[src/rtl/timer_pkg.sv]
// Shared types and constants for the timer controller slice.
package timer_pkg;

    // Controller sequencing states.
    typedef enum logic [1:0] {
        IDLE = 2'd0,
        LOAD = 2'd1,
        RUN  = 2'd2,
        DONE = 2'd3
    } state_t;

    localparam int CNT_W_DEF = 16;
    localparam int PSC_W_DEF = 8;

    localparam logic MODE_ONESHOT  = 1'b0;
    localparam logic MODE_PERIODIC = 1'b1;

endpackage

[src/rtl/timer_ctrl_if.sv]
// Config/status bundle between the register interface and the timer controller.
interface timer_ctrl_if
    import timer_pkg::*;
#(
    parameter int CNT_W = CNT_W_DEF,
    parameter int PSC_W = PSC_W_DEF
) ();

    logic             start;
    logic             stop;
    logic             mode;
    logic [CNT_W-1:0] load_val;
    logic [PSC_W-1:0] psc_val;
    logic             ce_out;
    logic [CNT_W-1:0] cnt;
    logic             busy;
    logic             expired;

    modport master (
        output start, stop, mode, load_val, psc_val,
        input  ce_out, cnt, busy, expired
    );

    modport slave (
        input  start, stop, mode, load_val, psc_val,
        output ce_out, cnt, busy, expired
    );

endinterface

[src/rtl/timer_prescaler.sv]
// Prescale down-counter: reloads on load, counts when enabled, wraps by explicit reload.
module timer_prescaler #(
    parameter int PSC_W = 8
) (
    input  logic             i_clk,
    input  logic             i_clr_n,
    input  logic             i_load,
    input  logic             i_en,
    input  logic [PSC_W-1:0] i_reload,
    output logic             o_tick
);

    logic [PSC_W-1:0] r_cnt;

    // Prescale counter: load has priority, then reload-on-zero or decrement while enabled.
    always_ff @(posedge i_clk) begin
        if (!i_clr_n) begin
            r_cnt <= {PSC_W{1'b0}};
        end else if (i_load) begin
            r_cnt <= i_reload;
        end else if (i_en) begin
            if (r_cnt == {PSC_W{1'b0}}) begin
                r_cnt <= i_reload;
            end else begin
                r_cnt <= r_cnt - PSC_W'(1);
            end
        end else begin
            r_cnt <= r_cnt;
        end
    end

    // Tick marks the last cycle of each prescale period.
    assign o_tick = (r_cnt == {PSC_W{1'b0}});

endmodule

[src/rtl/timer_ctrl.sv]
// Timer controller: sequences LOAD/RUN, owns the main down-counter and the ce strobe.
module timer_ctrl
    import timer_pkg::*;
#(
    parameter int CNT_W = CNT_W_DEF,
    parameter int PSC_W = PSC_W_DEF
) (
    input  logic         clk,
    input  logic         clr_n,
    timer_ctrl_if.slave  bus
);

    state_t           r_state;
    logic [CNT_W-1:0] r_cnt;
    logic [CNT_W-1:0] r_load_q;
    logic [PSC_W-1:0] r_psc_q;
    logic             r_mode_q;
    logic             r_expired;

    state_t           w_state_nxt;
    logic [CNT_W-1:0] w_cnt_nxt;
    logic             w_expired_nxt;
    logic             w_capture;
    logic             w_psc_load;
    logic             w_psc_en;
    logic             w_tick;
    logic             w_load_nz;

    assign w_load_nz = (bus.load_val != {CNT_W{1'b0}});

    timer_prescaler #(.PSC_W(PSC_W)) u_psc (
        .i_clk    (clk),
        .i_clr_n  (clr_n),
        .i_load   (w_psc_load),
        .i_en     (w_psc_en),
        .i_reload (r_psc_q),
        .o_tick   (w_tick)
    );

    // State, main counter, captured config and expiry pulse registers.
    always_ff @(posedge clk) begin
        if (!clr_n) begin
            r_state   <= IDLE;
            r_cnt     <= {CNT_W{1'b0}};
            r_load_q  <= {CNT_W{1'b0}};
            r_psc_q   <= {PSC_W{1'b0}};
            r_mode_q  <= MODE_ONESHOT;
            r_expired <= 1'b0;
        end else begin
            r_state   <= w_state_nxt;
            r_cnt     <= w_cnt_nxt;
            r_expired <= w_expired_nxt;
            if (w_capture) begin
                r_load_q <= bus.load_val;
                r_psc_q  <= bus.psc_val;
                r_mode_q <= bus.mode;
            end else begin
                r_load_q <= r_load_q;
                r_psc_q  <= r_psc_q;
                r_mode_q <= r_mode_q;
            end
        end
    end

    // Next-state and datapath control; stop outranks re-arm, which outranks tick/expiry.
    always_comb begin
        w_state_nxt   = r_state;
        w_cnt_nxt     = r_cnt;
        w_expired_nxt = 1'b0;
        w_capture     = 1'b0;
        w_psc_load    = 1'b0;
        w_psc_en      = 1'b0;
        case (r_state)
            IDLE: begin
                if (bus.start && !bus.stop && w_load_nz) begin
                    w_capture   = 1'b1;
                    w_state_nxt = LOAD;
                end else begin
                    w_state_nxt = IDLE;
                end
            end
            LOAD: begin
                if (bus.stop) begin
                    w_state_nxt = IDLE;
                end else begin
                    w_cnt_nxt   = r_load_q;
                    w_psc_load  = 1'b1;
                    w_state_nxt = RUN;
                end
            end
            RUN: begin
                if (bus.stop) begin
                    w_state_nxt = IDLE;
                end else if (bus.start && w_load_nz) begin
                    // Re-arm discards whatever tick was due this edge.
                    w_capture   = 1'b1;
                    w_state_nxt = LOAD;
                end else begin
                    w_psc_en = 1'b1;
                    if (w_tick && (r_cnt == CNT_W'(1))) begin
                        w_expired_nxt = 1'b1;
                        if (r_mode_q == MODE_PERIODIC) begin
                            // Reload in place so the period has no LOAD bubble.
                            w_cnt_nxt = r_load_q;
                        end else begin
                            w_cnt_nxt   = {CNT_W{1'b0}};
                            w_state_nxt = DONE;
                        end
                    end else if (w_tick) begin
                        w_cnt_nxt = r_cnt - CNT_W'(1);
                    end else begin
                        w_cnt_nxt = r_cnt;
                    end
                end
            end
            DONE: begin
                w_state_nxt = IDLE;
            end
            default: begin
                w_state_nxt = IDLE;
            end
        endcase
    end

    assign bus.ce_out  = (r_state == RUN) && w_tick;
    assign bus.busy    = (r_state == LOAD) || (r_state == RUN);
    assign bus.cnt     = r_cnt;
    assign bus.expired = r_expired;

endmodule

[src/flat_wrapper.sv]
// flat-port wrapper written by rule: the top's interface ports become plain ports
module timer_ctrl_flat import timer_pkg::*;
#(
    parameter int CNT_W = CNT_W_DEF,
    parameter int PSC_W = PSC_W_DEF
)
  (clk, clr_n, bus_start, bus_stop, bus_mode, bus_load_val, bus_psc_val, bus_ce_out, bus_cnt, bus_busy, bus_expired);
  timer_ctrl_if #(.CNT_W(CNT_W), .PSC_W(PSC_W)) bus_i ();
  input  logic clk;
  input  logic clr_n;
  input wire logic [$bits(bus_i.start)-1:0] bus_start;
  input wire logic [$bits(bus_i.stop)-1:0] bus_stop;
  input wire logic [$bits(bus_i.mode)-1:0] bus_mode;
  input wire logic [$bits(bus_i.load_val)-1:0] bus_load_val;
  input wire logic [$bits(bus_i.psc_val)-1:0] bus_psc_val;
  output wire logic [$bits(bus_i.ce_out)-1:0] bus_ce_out;
  output wire logic [$bits(bus_i.cnt)-1:0] bus_cnt;
  output wire logic [$bits(bus_i.busy)-1:0] bus_busy;
  output wire logic [$bits(bus_i.expired)-1:0] bus_expired;
  assign bus_i.start = bus_start;
  assign bus_i.stop = bus_stop;
  assign bus_i.mode = bus_mode;
  assign bus_i.load_val = bus_load_val;
  assign bus_i.psc_val = bus_psc_val;
  assign bus_ce_out = bus_i.ce_out;
  assign bus_cnt = bus_i.cnt;
  assign bus_busy = bus_i.busy;
  assign bus_expired = bus_i.expired;
  timer_ctrl #(.CNT_W(CNT_W), .PSC_W(PSC_W)) u_core (.clk(clk), .clr_n(clr_n), .bus(bus_i));
endmodule
[config.mk]
export PLATFORM = ihp-sg13g2
export DESIGN_NAME = timer_ctrl_flat
export DESIGN_NICKNAME = d
export VERILOG_FILES = /design/src/rtl/timer_pkg.sv /design/src/rtl/timer_ctrl_if.sv /design/src/rtl/timer_prescaler.sv /design/src/rtl/timer_ctrl.sv /design/src/flat_wrapper.sv
export SDC_FILE = /design/constraint.sdc
export NUM_CORES = 1
export LEC_CHECK = 0
export ABC_AREA = 1
export BUFFER_PORTS_ARGS = -buffer_cell sg13g2_buf_2
export CAP_MARGIN = 20
export CORE_AREA = 20 20 147 150
export CTS_CLUSTER_DIAMETER = 150
export DETAILED_ROUTE_END_ITERATION = 10
export DIE_AREA = 0 0 167 170
export PLACE_DENSITY_LB_ADDON = 0.2
export REMOVE_ABC_BUFFERS = 1
export SYNTH_ARGS = -nofsm -noshare
export SYNTH_HDL_FRONTEND = slang
export SYNTH_SLANG_ARGS = --single-unit
[constraint.sdc]
create_clock -name clk -period 1.9 [get_ports clk]
set_input_delay 0.38 -clock clk [delete_from_list [all_inputs] [get_ports clk]]
set_output_delay 0.38 -clock clk [all_outputs]
set_load 0.05 [all_outputs]
==> results of run 1 <==
==> through the flow <==
stage	hold WS, ns	instance area [um2]	worst slack, ns	std cells
2_1_floorplan	0.265	5830	-0.0746	436
3_3_place_gp	0.279	6480	0.243	512
3_5_place_dp	0.280	6480	0.200	512
4_1_cts	0.295	6640	0.230	525
5_1_grt	0.316	6640	0.113	525
6_report	0.290	6640	0.265	525
==> registers in the layout (all words and copies together) (netlist names) <==
name / count
u_core.r_load_q: 16
u_core.u_psc.r_cnt: 8
u_core.bus.cnt: 16
u_core.r_mode_q: 1
u_core.r_psc_q: 8
u_core.bus.expired: 1
u_core.r_state: 2
==> kinds of logic (layout without fill, tap and decap cells) <==
logic type,Yosys count,count (layout),synth area share [%]
compound gates,98,98,17.0
xor+xnor,5,5,1.28
buf+inv,68,141,8.74
flops,52,52,45.0
other cells,1,52,0.128
simple gates,177,177,27.8
==> where the power goes <==
part	switching (mW)	internal [mW]
sequential	0.0226	1.55
clock	0.241	0.181
combinational	0.221	0.117
==> final cells by class <==
type,count,share of cell area (%)
multi-input combinational,280,39.4
inverter,52,4.35
tie,52,5.69
clock buffer,9,1.97
timing repair buffer,76,9.87
clock inverter,4,0.328
sequential,52,38.4
==> path summary, 6_finish.rpt <==
check | from | to
setup / recovery | u_core.u_psc.r_cnt[0]$_SDFFE_PN0P_ | bus_ce_out
setup reg to reg | u_core.bus.cnt[3]$_SDFFE_PN0P_ | u_core.bus.cnt[15]$_SDFFE_PN0P_
hold / removal | u_core.r_load_q[7]$_SDFFE_PN0P_ | u_core.r_load_q[7]$_SDFFE_PN0P_
hold reg to reg | u_core.r_load_q[7]$_SDFFE_PN0P_ | u_core.r_load_q[7]$_SDFFE_PN0P_
==> worst max-delay path, cell delays in order, from the launching register on <==
cell	delay [ns]
dfrbpq_1	0.22
nor2_2	0.11
nand4_1	0.15
nor3_2	0.18
nand2_2	0.10
nor2_1	0.09
buf_2	0.17
==> synthesized netlist by cell type, types with 2 or more instances <==
master	instances	share of area (%)
a21oi_1	44	7.0
a21oi_2	14	3.6
buf_1	9	1.2
buf_8	5	2.1
dfrbpq_1	52	45
inv_1	51	4.9
nand2_1	64	8.2
nand2_2	30	5.8
nand2b_1	2	0.32
nand2b_2	2	0.51
nand3_1	13	2.1
nand3b_1	3	0.67
nand4_1	5	0.96
nor2_1	30	3.8
nor2_2	11	2.1
nor2b_1	4	0.64
nor2b_2	8	1.8
nor3_1	3	0.48
o21ai_1	40	6.4
xnor2_1	3	0.77
xor2_1	2	0.51
==> metal layers <==
metal | vias up | GRT usage [%]
Metal1 | 1521 | -
Metal3 | 40 | 8.62
Metal5 | - | 0
Metal4 | 0 | 0
Metal2 | 1138 | 12.6
==> metrics.txt, run 1 <==
fin crit share=between 80% and 90%; CP endpoint kind=output pin; Synth Register Bits=52; total clock sinks=52; Power Density=between 300 and 400 nW/um2; peak supply drop=roughly 13000 uV; leak pwr=594 nW; gp weighted congestion=0.492; Metal3 wire len=4720 um; crit start category=register; Post-Syn Area per Cell=between 10 and 15 um2; type of the worst min-delay path=register to register; routed wl Metal4=253 um; H-tree depth=3; dominant synthesized flop cell=dfrbpq_1; total gr overflow=0; worst setup path category=register to output pin; DRT Metal2 WL=~5400 um; fin. max-slew vios=0; Rel. slew slack=roughly 85%; Final setup viols=0; Max Clock Freq=roughly 0.61 GHz; fin util=between 40% and 50%; Routed WL per cell=just under 20 um; largest net degree at the start of global routing=9; Storage cell area=roughly 2500 um2; IO Count=48; antenna violations before repair=0; GRT Total Usage=slightly above 5%; ant diodes=0; Seq/Total Area, Yosys=~45%; die width=167 um; first-pass GRT wire length=17000 um; Core Rows=33; outcome=completed; clock period minus worst slack=1.64 ns; total negative slack=0 ns; drc violations=0; Hold Vio Cnt, Final=0; vias in the first global route=roughly 2900; via/cell ratio=a little over 5; post-CTS setup buffer count=0; root buffer cell=buf_4; core area=approximately 16000 um2; share of cells above drive strength 1=23.8%; most common cell after layout, fill and taps aside=nand2_1; Reg clk slew, reported paths=around 0.05 ns; DR vias=around 2700; clock buffer depth=2; Buffers on Ports=47; Syn Inst Count=401; CP required=between 1.5 and 2 ns; post-CTS sizing=0; max-fanout violation count=0; area of the multi-input gates=2610 um2; Synth cell types=27; die footprint=28400 um2; CTS hold repair buffers=0; RSZ-0062 raised after global routing=false; DRT Wirelength=around 10000 um; Reg2Reg Setup Slack=roughly 0.46 ns; FF-to-FF path depth=8; worst-path fanout max=4; Ys Warns=1; DR pass1 iterations=6; Syn-to-layout area delta=17.1%; dpl hpwl=8440 um; die height=about 170 um; Num CTS Buffers=9; NumNets Final=roughly 550; n_taps=0; clock skew=between 0.006 and 0.007 ns; Initial Util=35.8%; TritonCTS clock tree=done; Detail Route Antenna Nets=0; Max-Cap Viols=0; FILL cells=a little over 1000; worst hold path cell count=2; DR iter-0 viols=between 100 and 150; Slew @ Worst Pin=0.380 ns; total power=2.33 mW; most frequent cells in the layout=64 x nand2_1, 55 x inv_1, 52 x dfrbpq_1, 52 x tiehi, 48 x buf_2; Worst EP arrival=1.26 ns; Max Used Layer=Metal4; Clk Latency, worst-skew pair=around 0.24 ns; Synth Cell Area=5660 um2
No activity file was read; power rests on OpenSTA's default activity.
==> run 2, diff against run 1 <==
- ABC_AREA: 1 -> default
- CORE_AREA: 20 20 147 150 -> 20 20 146 149
- DIE_AREA: 0 0 167 170 -> 0 0 166 169
==> run 2 against run 1 <==
Synthesized cell count fell by 11%; setup slack got worse by 0.033 ns; sequential power is essentially flat; cell area down 2.2%; first-iteration DRC count fell by 7.0%; sequential share of layout area increased by 0.88 points; count of clock-buffer cells in the layout unchanged.
==> metrics.txt, run 2 <==
Final setup viols=0 (unchanged); crit start category=register; CP endpoint kind=register; top post-synthesis cells by area=dfrbpq_1 45%, a21oi_1 7.4%, a221oi_1 5.2%, o21ai_1 4.7%, nand2_1 4.6%; gp weighted congestion=0.502 (+1.8%); Num CTS Buffers=9 (unchanged); clock period minus worst slack=1.67 ns (+0.0326 ns); via/cell ratio=5.89 (+14%); first-pass GRT wire length=18700 um (+10%); outcome=completed; CP required=1.99 ns (+0.47 ns); core area=15700 um2 (-0.76%); type of the worst min-delay path=register to register; Synth top cells by count=52 x dfrbpq_1, 46 x a21oi_1, 36 x nand2_1; GRT Total Usage=5.81% (+0.62 points); FILL cells=1022 (-0.29%); Synth Register Bits=52 (unchanged); Clk Latency, worst-skew pair=0.24 ns (about the same); post-CTS setup buffer count=0 (unchanged); Post-Syn Area per Cell=15.7 um2 (+11%); root buffer cell=buf_4; CP cell instances=nor4_2, nand4_1, nor4_2, buf_2, o21ai_1, a221oi_1; CP delay by family, top=simple AND/OR/NAND/NOR gates; fin. max-slew vios=0 (unchanged); RSZ-0062 raised after global routing=false; Worst EP arrival=1.76 ns (+0.50 ns); Syn-to-layout area delta=15.4%; TritonCTS clock tree=done; Max-Cap Viols=0 (unchanged); crit path buf inv count=1 (unchanged); die height=169 um (-0.59%); crit-path max cell delay=0.35 ns (+0.13 ns); Crit path top cell by count=nor4_2; largest net degree at the start of global routing=9 (unchanged); worst-path fanout max=8 (+4); total negative slack=0 ns (unchanged); design area=6490 um2 (-2.2%); Reg clk slew, reported paths=0.05 ns (about the same); Synth cell types=34 (+26%); Slowest cell on crit path=nor4_2; total power=2.20 mW (-5.4%); Max Clock Freq=0.600 GHz (-2.0%); Core Rows=33 (unchanged); ant diodes=0 (unchanged); Final WS setup=0.232 ns (-0.0326 ns); worst slack, placed=0.126 ns (-0.0746 ns); Power Density=340 nW/um2 (-3.2%); worst setup path category=register to register; cell with the most instances after synthesis=dfrbpq_1; leak pwr=589 nW (-0.84%); antenna violations before repair=0 (unchanged); post-synth top area share=45.3% (+0.36 points); NumNets Final=506 (-8.3%); IO Count=48 (unchanged); Synth Cell Area=5620 um2 (-0.80%); Detail Route Antenna Nets=0 (unchanged); CTS hold repair buffers=0 (unchanged); Initial Util=35.8% (about the same); clock skew=0.0109 ns (+0.00463 ns); Buffers on Ports=47 (unchanged); area of placed instances=6330 um2 (-2.3%); DR vias=2819 (+4.4%); peak supply drop=3050 uV (-76%); most frequent cells in the layout=52 x dfrbpq_1, 52 x tiehi, 49 x buf_2, 46 x a21oi_1, 36 x nand2_1; clock buffer depth=2 (unchanged); Hold Vio Cnt, Final=0 (unchanged); Ys Warns=1 (unchanged); die footprint=28100 um2 (-1.2%); DR iter-0 viols=106 (-7.0%); Syn Inst Count=357 (-11%); Min Hold Slack=0.308 ns (+0.0179 ns); dpl hpwl=9360 um (+11%); post-CTS sizing=0 (unchanged); H-tree depth=3 (unchanged); fin crit share=87.8% (+1.7 points); area leader, netlist=dfrbpq_1; DR pass1 iterations=4 (-2); share of cells above drive strength 1=13.8% (-10 points); DRT Wirelength=11600 um (+12%); drc violations=0 (unchanged); vias in the first global route=2975 (+4.4%); Routed WL per cell=24.3 um (+23%); dominant synthesized flop cell=dfrbpq_1; Seq/Total Area, Yosys=45.3% (+0.36 points); n_taps=0 (unchanged); Slew @ Worst Pin=0.350 ns (-0.0298 ns); Rel. slew slack=86.0% (+1.2 points); die width=166 um (-0.60%); total clock sinks=52 (unchanged); total gr overflow=0 (unchanged); max-fanout violation count=0 (unchanged)
## run 2: changes by cell type after synthesis, sizes merged, moves of 18 or more
cell    before  now
nand2       94   36
inv         52   22
nor2        41   14
nand2b       4   28
a221oi       0   20
nor4         0   18
## run 2: area by class of cell
type / instances / area, um2 / share of cell area (%)
clock buffer: 9 / 131 / 2.01
clock inverter: 4 / 21.8 / 0.336
inverter: 22 / 125 / 1.93
multi-input combinational: 258 / 2600 / 40.1
sequential: 52 / 2550 / 39.3
tie: 52 / 377 / 5.82
timing repair buffer: 82 / 684 / 10.5
## run 2: power breakdown
part | internal, mW | switching [mW]
Sequential | 1.52 | 0.0215
Clock | 0.181 | 0.249
Combinational | 0.0940 | 0.138
## run 2: stage by stage
stage / instances / utilization [%]
detailed placement: 466 / 40.4
floorplan: 384 / -
global route: 479 / 41.3
CTS: 479 / 41.3
finish: 479 / 41.3
global placement: 466 / 40.4
## run 2: cell families (layout without fill, tap and decap cells)
logic type / after synthesis / in the layout / synth area share (%)
and+or+nand+nor: 146 / 146 / 24.4
AOI/OAI and AO/OA: 99 / 99 / 18.1
DFF: 52 / 52 / 45.3
buffers and inverters: 46 / 117 / 8.27
xor gates and xnor gates: 8 / 8 / 2.07
muxes: 5 / 5 / 1.61
other: 1 / 52 / 0.129
## run 2: worst reg2reg max path, stage delays in order, from the launching register on
cell	delay, ns
dfrbpq_1	0.26
nor4_2	0.21
nand4_1	0.24
nor4_2	0.35
buf_2	0.22
o21ai_1	0.09
a221oi_1	0.15
## run 2: path summary, 6_finish.rpt
| kind | cells after the start | startpoint | slack (ns) | end |
|---|---|---|---|---|
| max reg2reg | 6 | u_core.bus.cnt[3]$_SDFFE_PN0P_ | 0.23 | u_core.bus.cnt[5]$_SDFFE_PN0P_ |
| min | 2 | u_core.r_load_q[0]$_SDFFE_PN0P_ | 0.31 | u_core.r_load_q[0]$_SDFFE_PN0P_ |
| min reg2reg | 2 | u_core.r_load_q[0]$_SDFFE_PN0P_ | 0.31 | u_core.r_load_q[0]$_SDFFE_PN0P_ |
| max | 6 | u_core.bus.cnt[3]$_SDFFE_PN0P_ | 0.23 | u_core.bus.cnt[5]$_SDFFE_PN0P_ |
## run 2: per-layer routing
layer / wire length [um] / vias to the layer above / track usage [%]
Metal2: 5790 / 1278 / 13.9
Metal3: 5630 / 40 / 9.82
Metal1: - / 1501 / -
Metal4: 208 / 0 / 0
Metal5: 0 / - / 0
==> run 3, diff against run 2 <==
- RECOVER_POWER: default -> 25
==> run 3 against run 2 <==
Die area unchanged; combinational power about the same; count of clock-buffer cells in the layout unchanged; fmax decreased by 0.10%; sequential power about the same; cell area decreased by 0.48%; clock skew about the same; via count decreased by 0.35%; critical path type unchanged; largest cell class unchanged; highest routed layer is now Metal5.
==> metrics.txt, run 3 (synthesized netlist as in run 2, its figures left out) <==
outcome=completed; vias in the first global route=2975 (unchanged); total clock sinks=52 (unchanged); worst hold path cell count=2 (unchanged); total gr overflow=0 (unchanged); Clk Latency, worst-skew pair=0.24 ns (about the same); FILL cells=1028 (+0.59%); most frequent cells in the layout=52 x dfrbpq_1, 52 x tiehi, 50 x buf_1, 46 x a21oi_1, 36 x nand2_1; HP Start=bus_stop; worst setup path category=register to register; area of the multi-input gates=2600 um2 (unchanged); Num CTS Buffers=9 (unchanged); Reg2Reg Setup Slack=0.23 ns (about the same); ant diodes=0 (unchanged); Power Density=341 nW/um2 (+0.33%); die footprint=28100 um2 (unchanged); worst r2r dst=u_core.bus.cnt[5]$_SDFFE_PN0P_; Final setup viols=0 (unchanged); crit start category=register; Routed WL per cell=24.2 um (-0.45%); die height=169 um (unchanged); core area=15700 um2 (unchanged); post-CTS setup buffer count=0 (unchanged); CTS hold repair buffers=0 (unchanged); Reg clk slew, reported paths=0.06 ns (about the same); type of the worst min-delay path=primary input to register; clock period minus worst slack=1.67 ns (+0.00168 ns); reg2reg start=u_core.bus.cnt[3]$_SDFFE_PN0P_; fin. max-slew vios=0 (unchanged); TritonCTS clock tree=done; Max-Cap Viols=0 (unchanged); antenna violations before repair=0 (unchanged); RSZ-0062 raised after global routing=false; DR vias=2809 (-0.35%); fin crit share=87.9% (+0.089 points); NumNets Final=506 (unchanged); Detail Route Antenna Nets=0 (unchanged); via/cell ratio=5.86 (-0.35%); Rel. slew slack=85.9% (-0.12 points); post-CTS sizing=0 (unchanged); CP endpoint kind=register; worst-path fanout max=8 (unchanged); Min Hold Slack=0.308 ns (-0.000658 ns); Storage cell area=2550 um2 (unchanged); leak pwr=589 nW (about the same); largest net degree at the start of global routing=9 (unchanged); DRT Wirelength=11600 um (-0.45%); Max Clock Freq=0.599 GHz (-0.10%); n_taps=0 (unchanged); GRT Total Usage=5.81% (unchanged); Worst EP arrival=1.76 ns (about the same); Hold Vio Cnt, Final=0 (unchanged); Core Rows=33 (unchanged); clock skew=0.0110 ns (+0.0000734 ns); dpl hpwl=9360 um (unchanged); die width=166 um (unchanged); Hold Path End=u_core.r_state[0]$_SDFFE_PN0P_; Slew @ Worst Pin=0.353 ns (+0.00298 ns); gp weighted congestion=0.502 (unchanged); Initial Util=35.8% (unchanged); drc violations=0 (unchanged); IO Count=48 (unchanged); FF-to-FF path depth=6 (unchanged); Buffers on Ports=47 (unchanged); H-tree depth=3 (unchanged); share of cells above drive strength 1=10.2% (-3.5 points); DR pass1 iterations=4 (unchanged); DR iter-0 viols=118 (+11%); Syn-to-layout area delta=14.9%; clock buffer depth=2 (unchanged); fin util=41.2% (-0.20 points); CP required=1.99 ns (about the same); root buffer cell=buf_4; max-fanout violation count=0 (unchanged); peak supply drop=3160 uV (+3.6%); first-pass GRT wire length=18700 um (unchanged)
==> run 3: changes by cell type in the layout (fill, tap and decap cells not counted) <==
cell / before / now
buf_1: 33 / 50
buf_2: 49 / 32
==> run 3: power breakdown <==
group,internal (mW),switching [mW]
clock,0.181,0.249
combinational,0.0919,0.138
sequential,1.52,0.0212
==> run 3: stage by stage <==
step	area [um2]	setup TNS (ns)	total power [mW]	instances	setup slack [ns]
after floorplan	5650	-21.29	1.72	384	-0.769
after global placement	6330	0	1.79	466	0.139
after detailed placement	6330	0	1.79	466	0.126
after CTS	6490	0	2.23	479	0.243
after global routing	6460	0	2.29	479	0.107
final	6460	0	2.20	479	0.230
==> run 3: critical path, cell delays in order (launching register included) <==
cell and delay (ns):
dfrbpq_1 0.26, nor4_2 0.21, nand4_1 0.24, nor4_2 0.36, buf_2 0.22, o21ai_1 0.09, a221oi_1 0.15
==> run 3: how the worst max path moves through the flow <==
stage	startpoint	to	slack (ns)	depth (start not counted)
detailed placement	bus_load_val[3]	u_core.bus.cnt[14]$_SDFFE_PN0P_	0.13	8
CTS	u_core.bus.cnt[3]$_SDFFE_PN0P_	u_core.bus.cnt[5]$_SDFFE_PN0P_	0.24	6
global placement	bus_load_val[3]	u_core.r_mode_q$_SDFFE_PN0P_	0.14	9
global route	u_core.bus.cnt[3]$_SDFFE_PN0P_	u_core.bus.cnt[6]$_SDFFE_PN0P_	0.11	6
finish	u_core.bus.cnt[3]$_SDFFE_PN0P_	u_core.bus.cnt[5]$_SDFFE_PN0P_	0.23	6
floorplan	bus_load_val[4]	u_core.r_load_q[0]$_SDFFE_PN0P_	-0.77	5
==> run 3: final cells by class <==
cell class	count	share of cell area, %
clock inverters	4	0.337
repair buffers	82	10.1
tie cells	52	5.85
multi-input cells	258	40.3
flip-flops and latches	52	39.5
inverters	22	1.94
clock buffers	9	2.02
==> run 3: metal layers <==
layer,GRT usage [%],up-vias,routed length (um)
Metal5,0,-,3
Metal4,0,2,228
Metal3,9.82,42,5590
Metal2,13.9,1265,5750
Metal1,-,1500,-
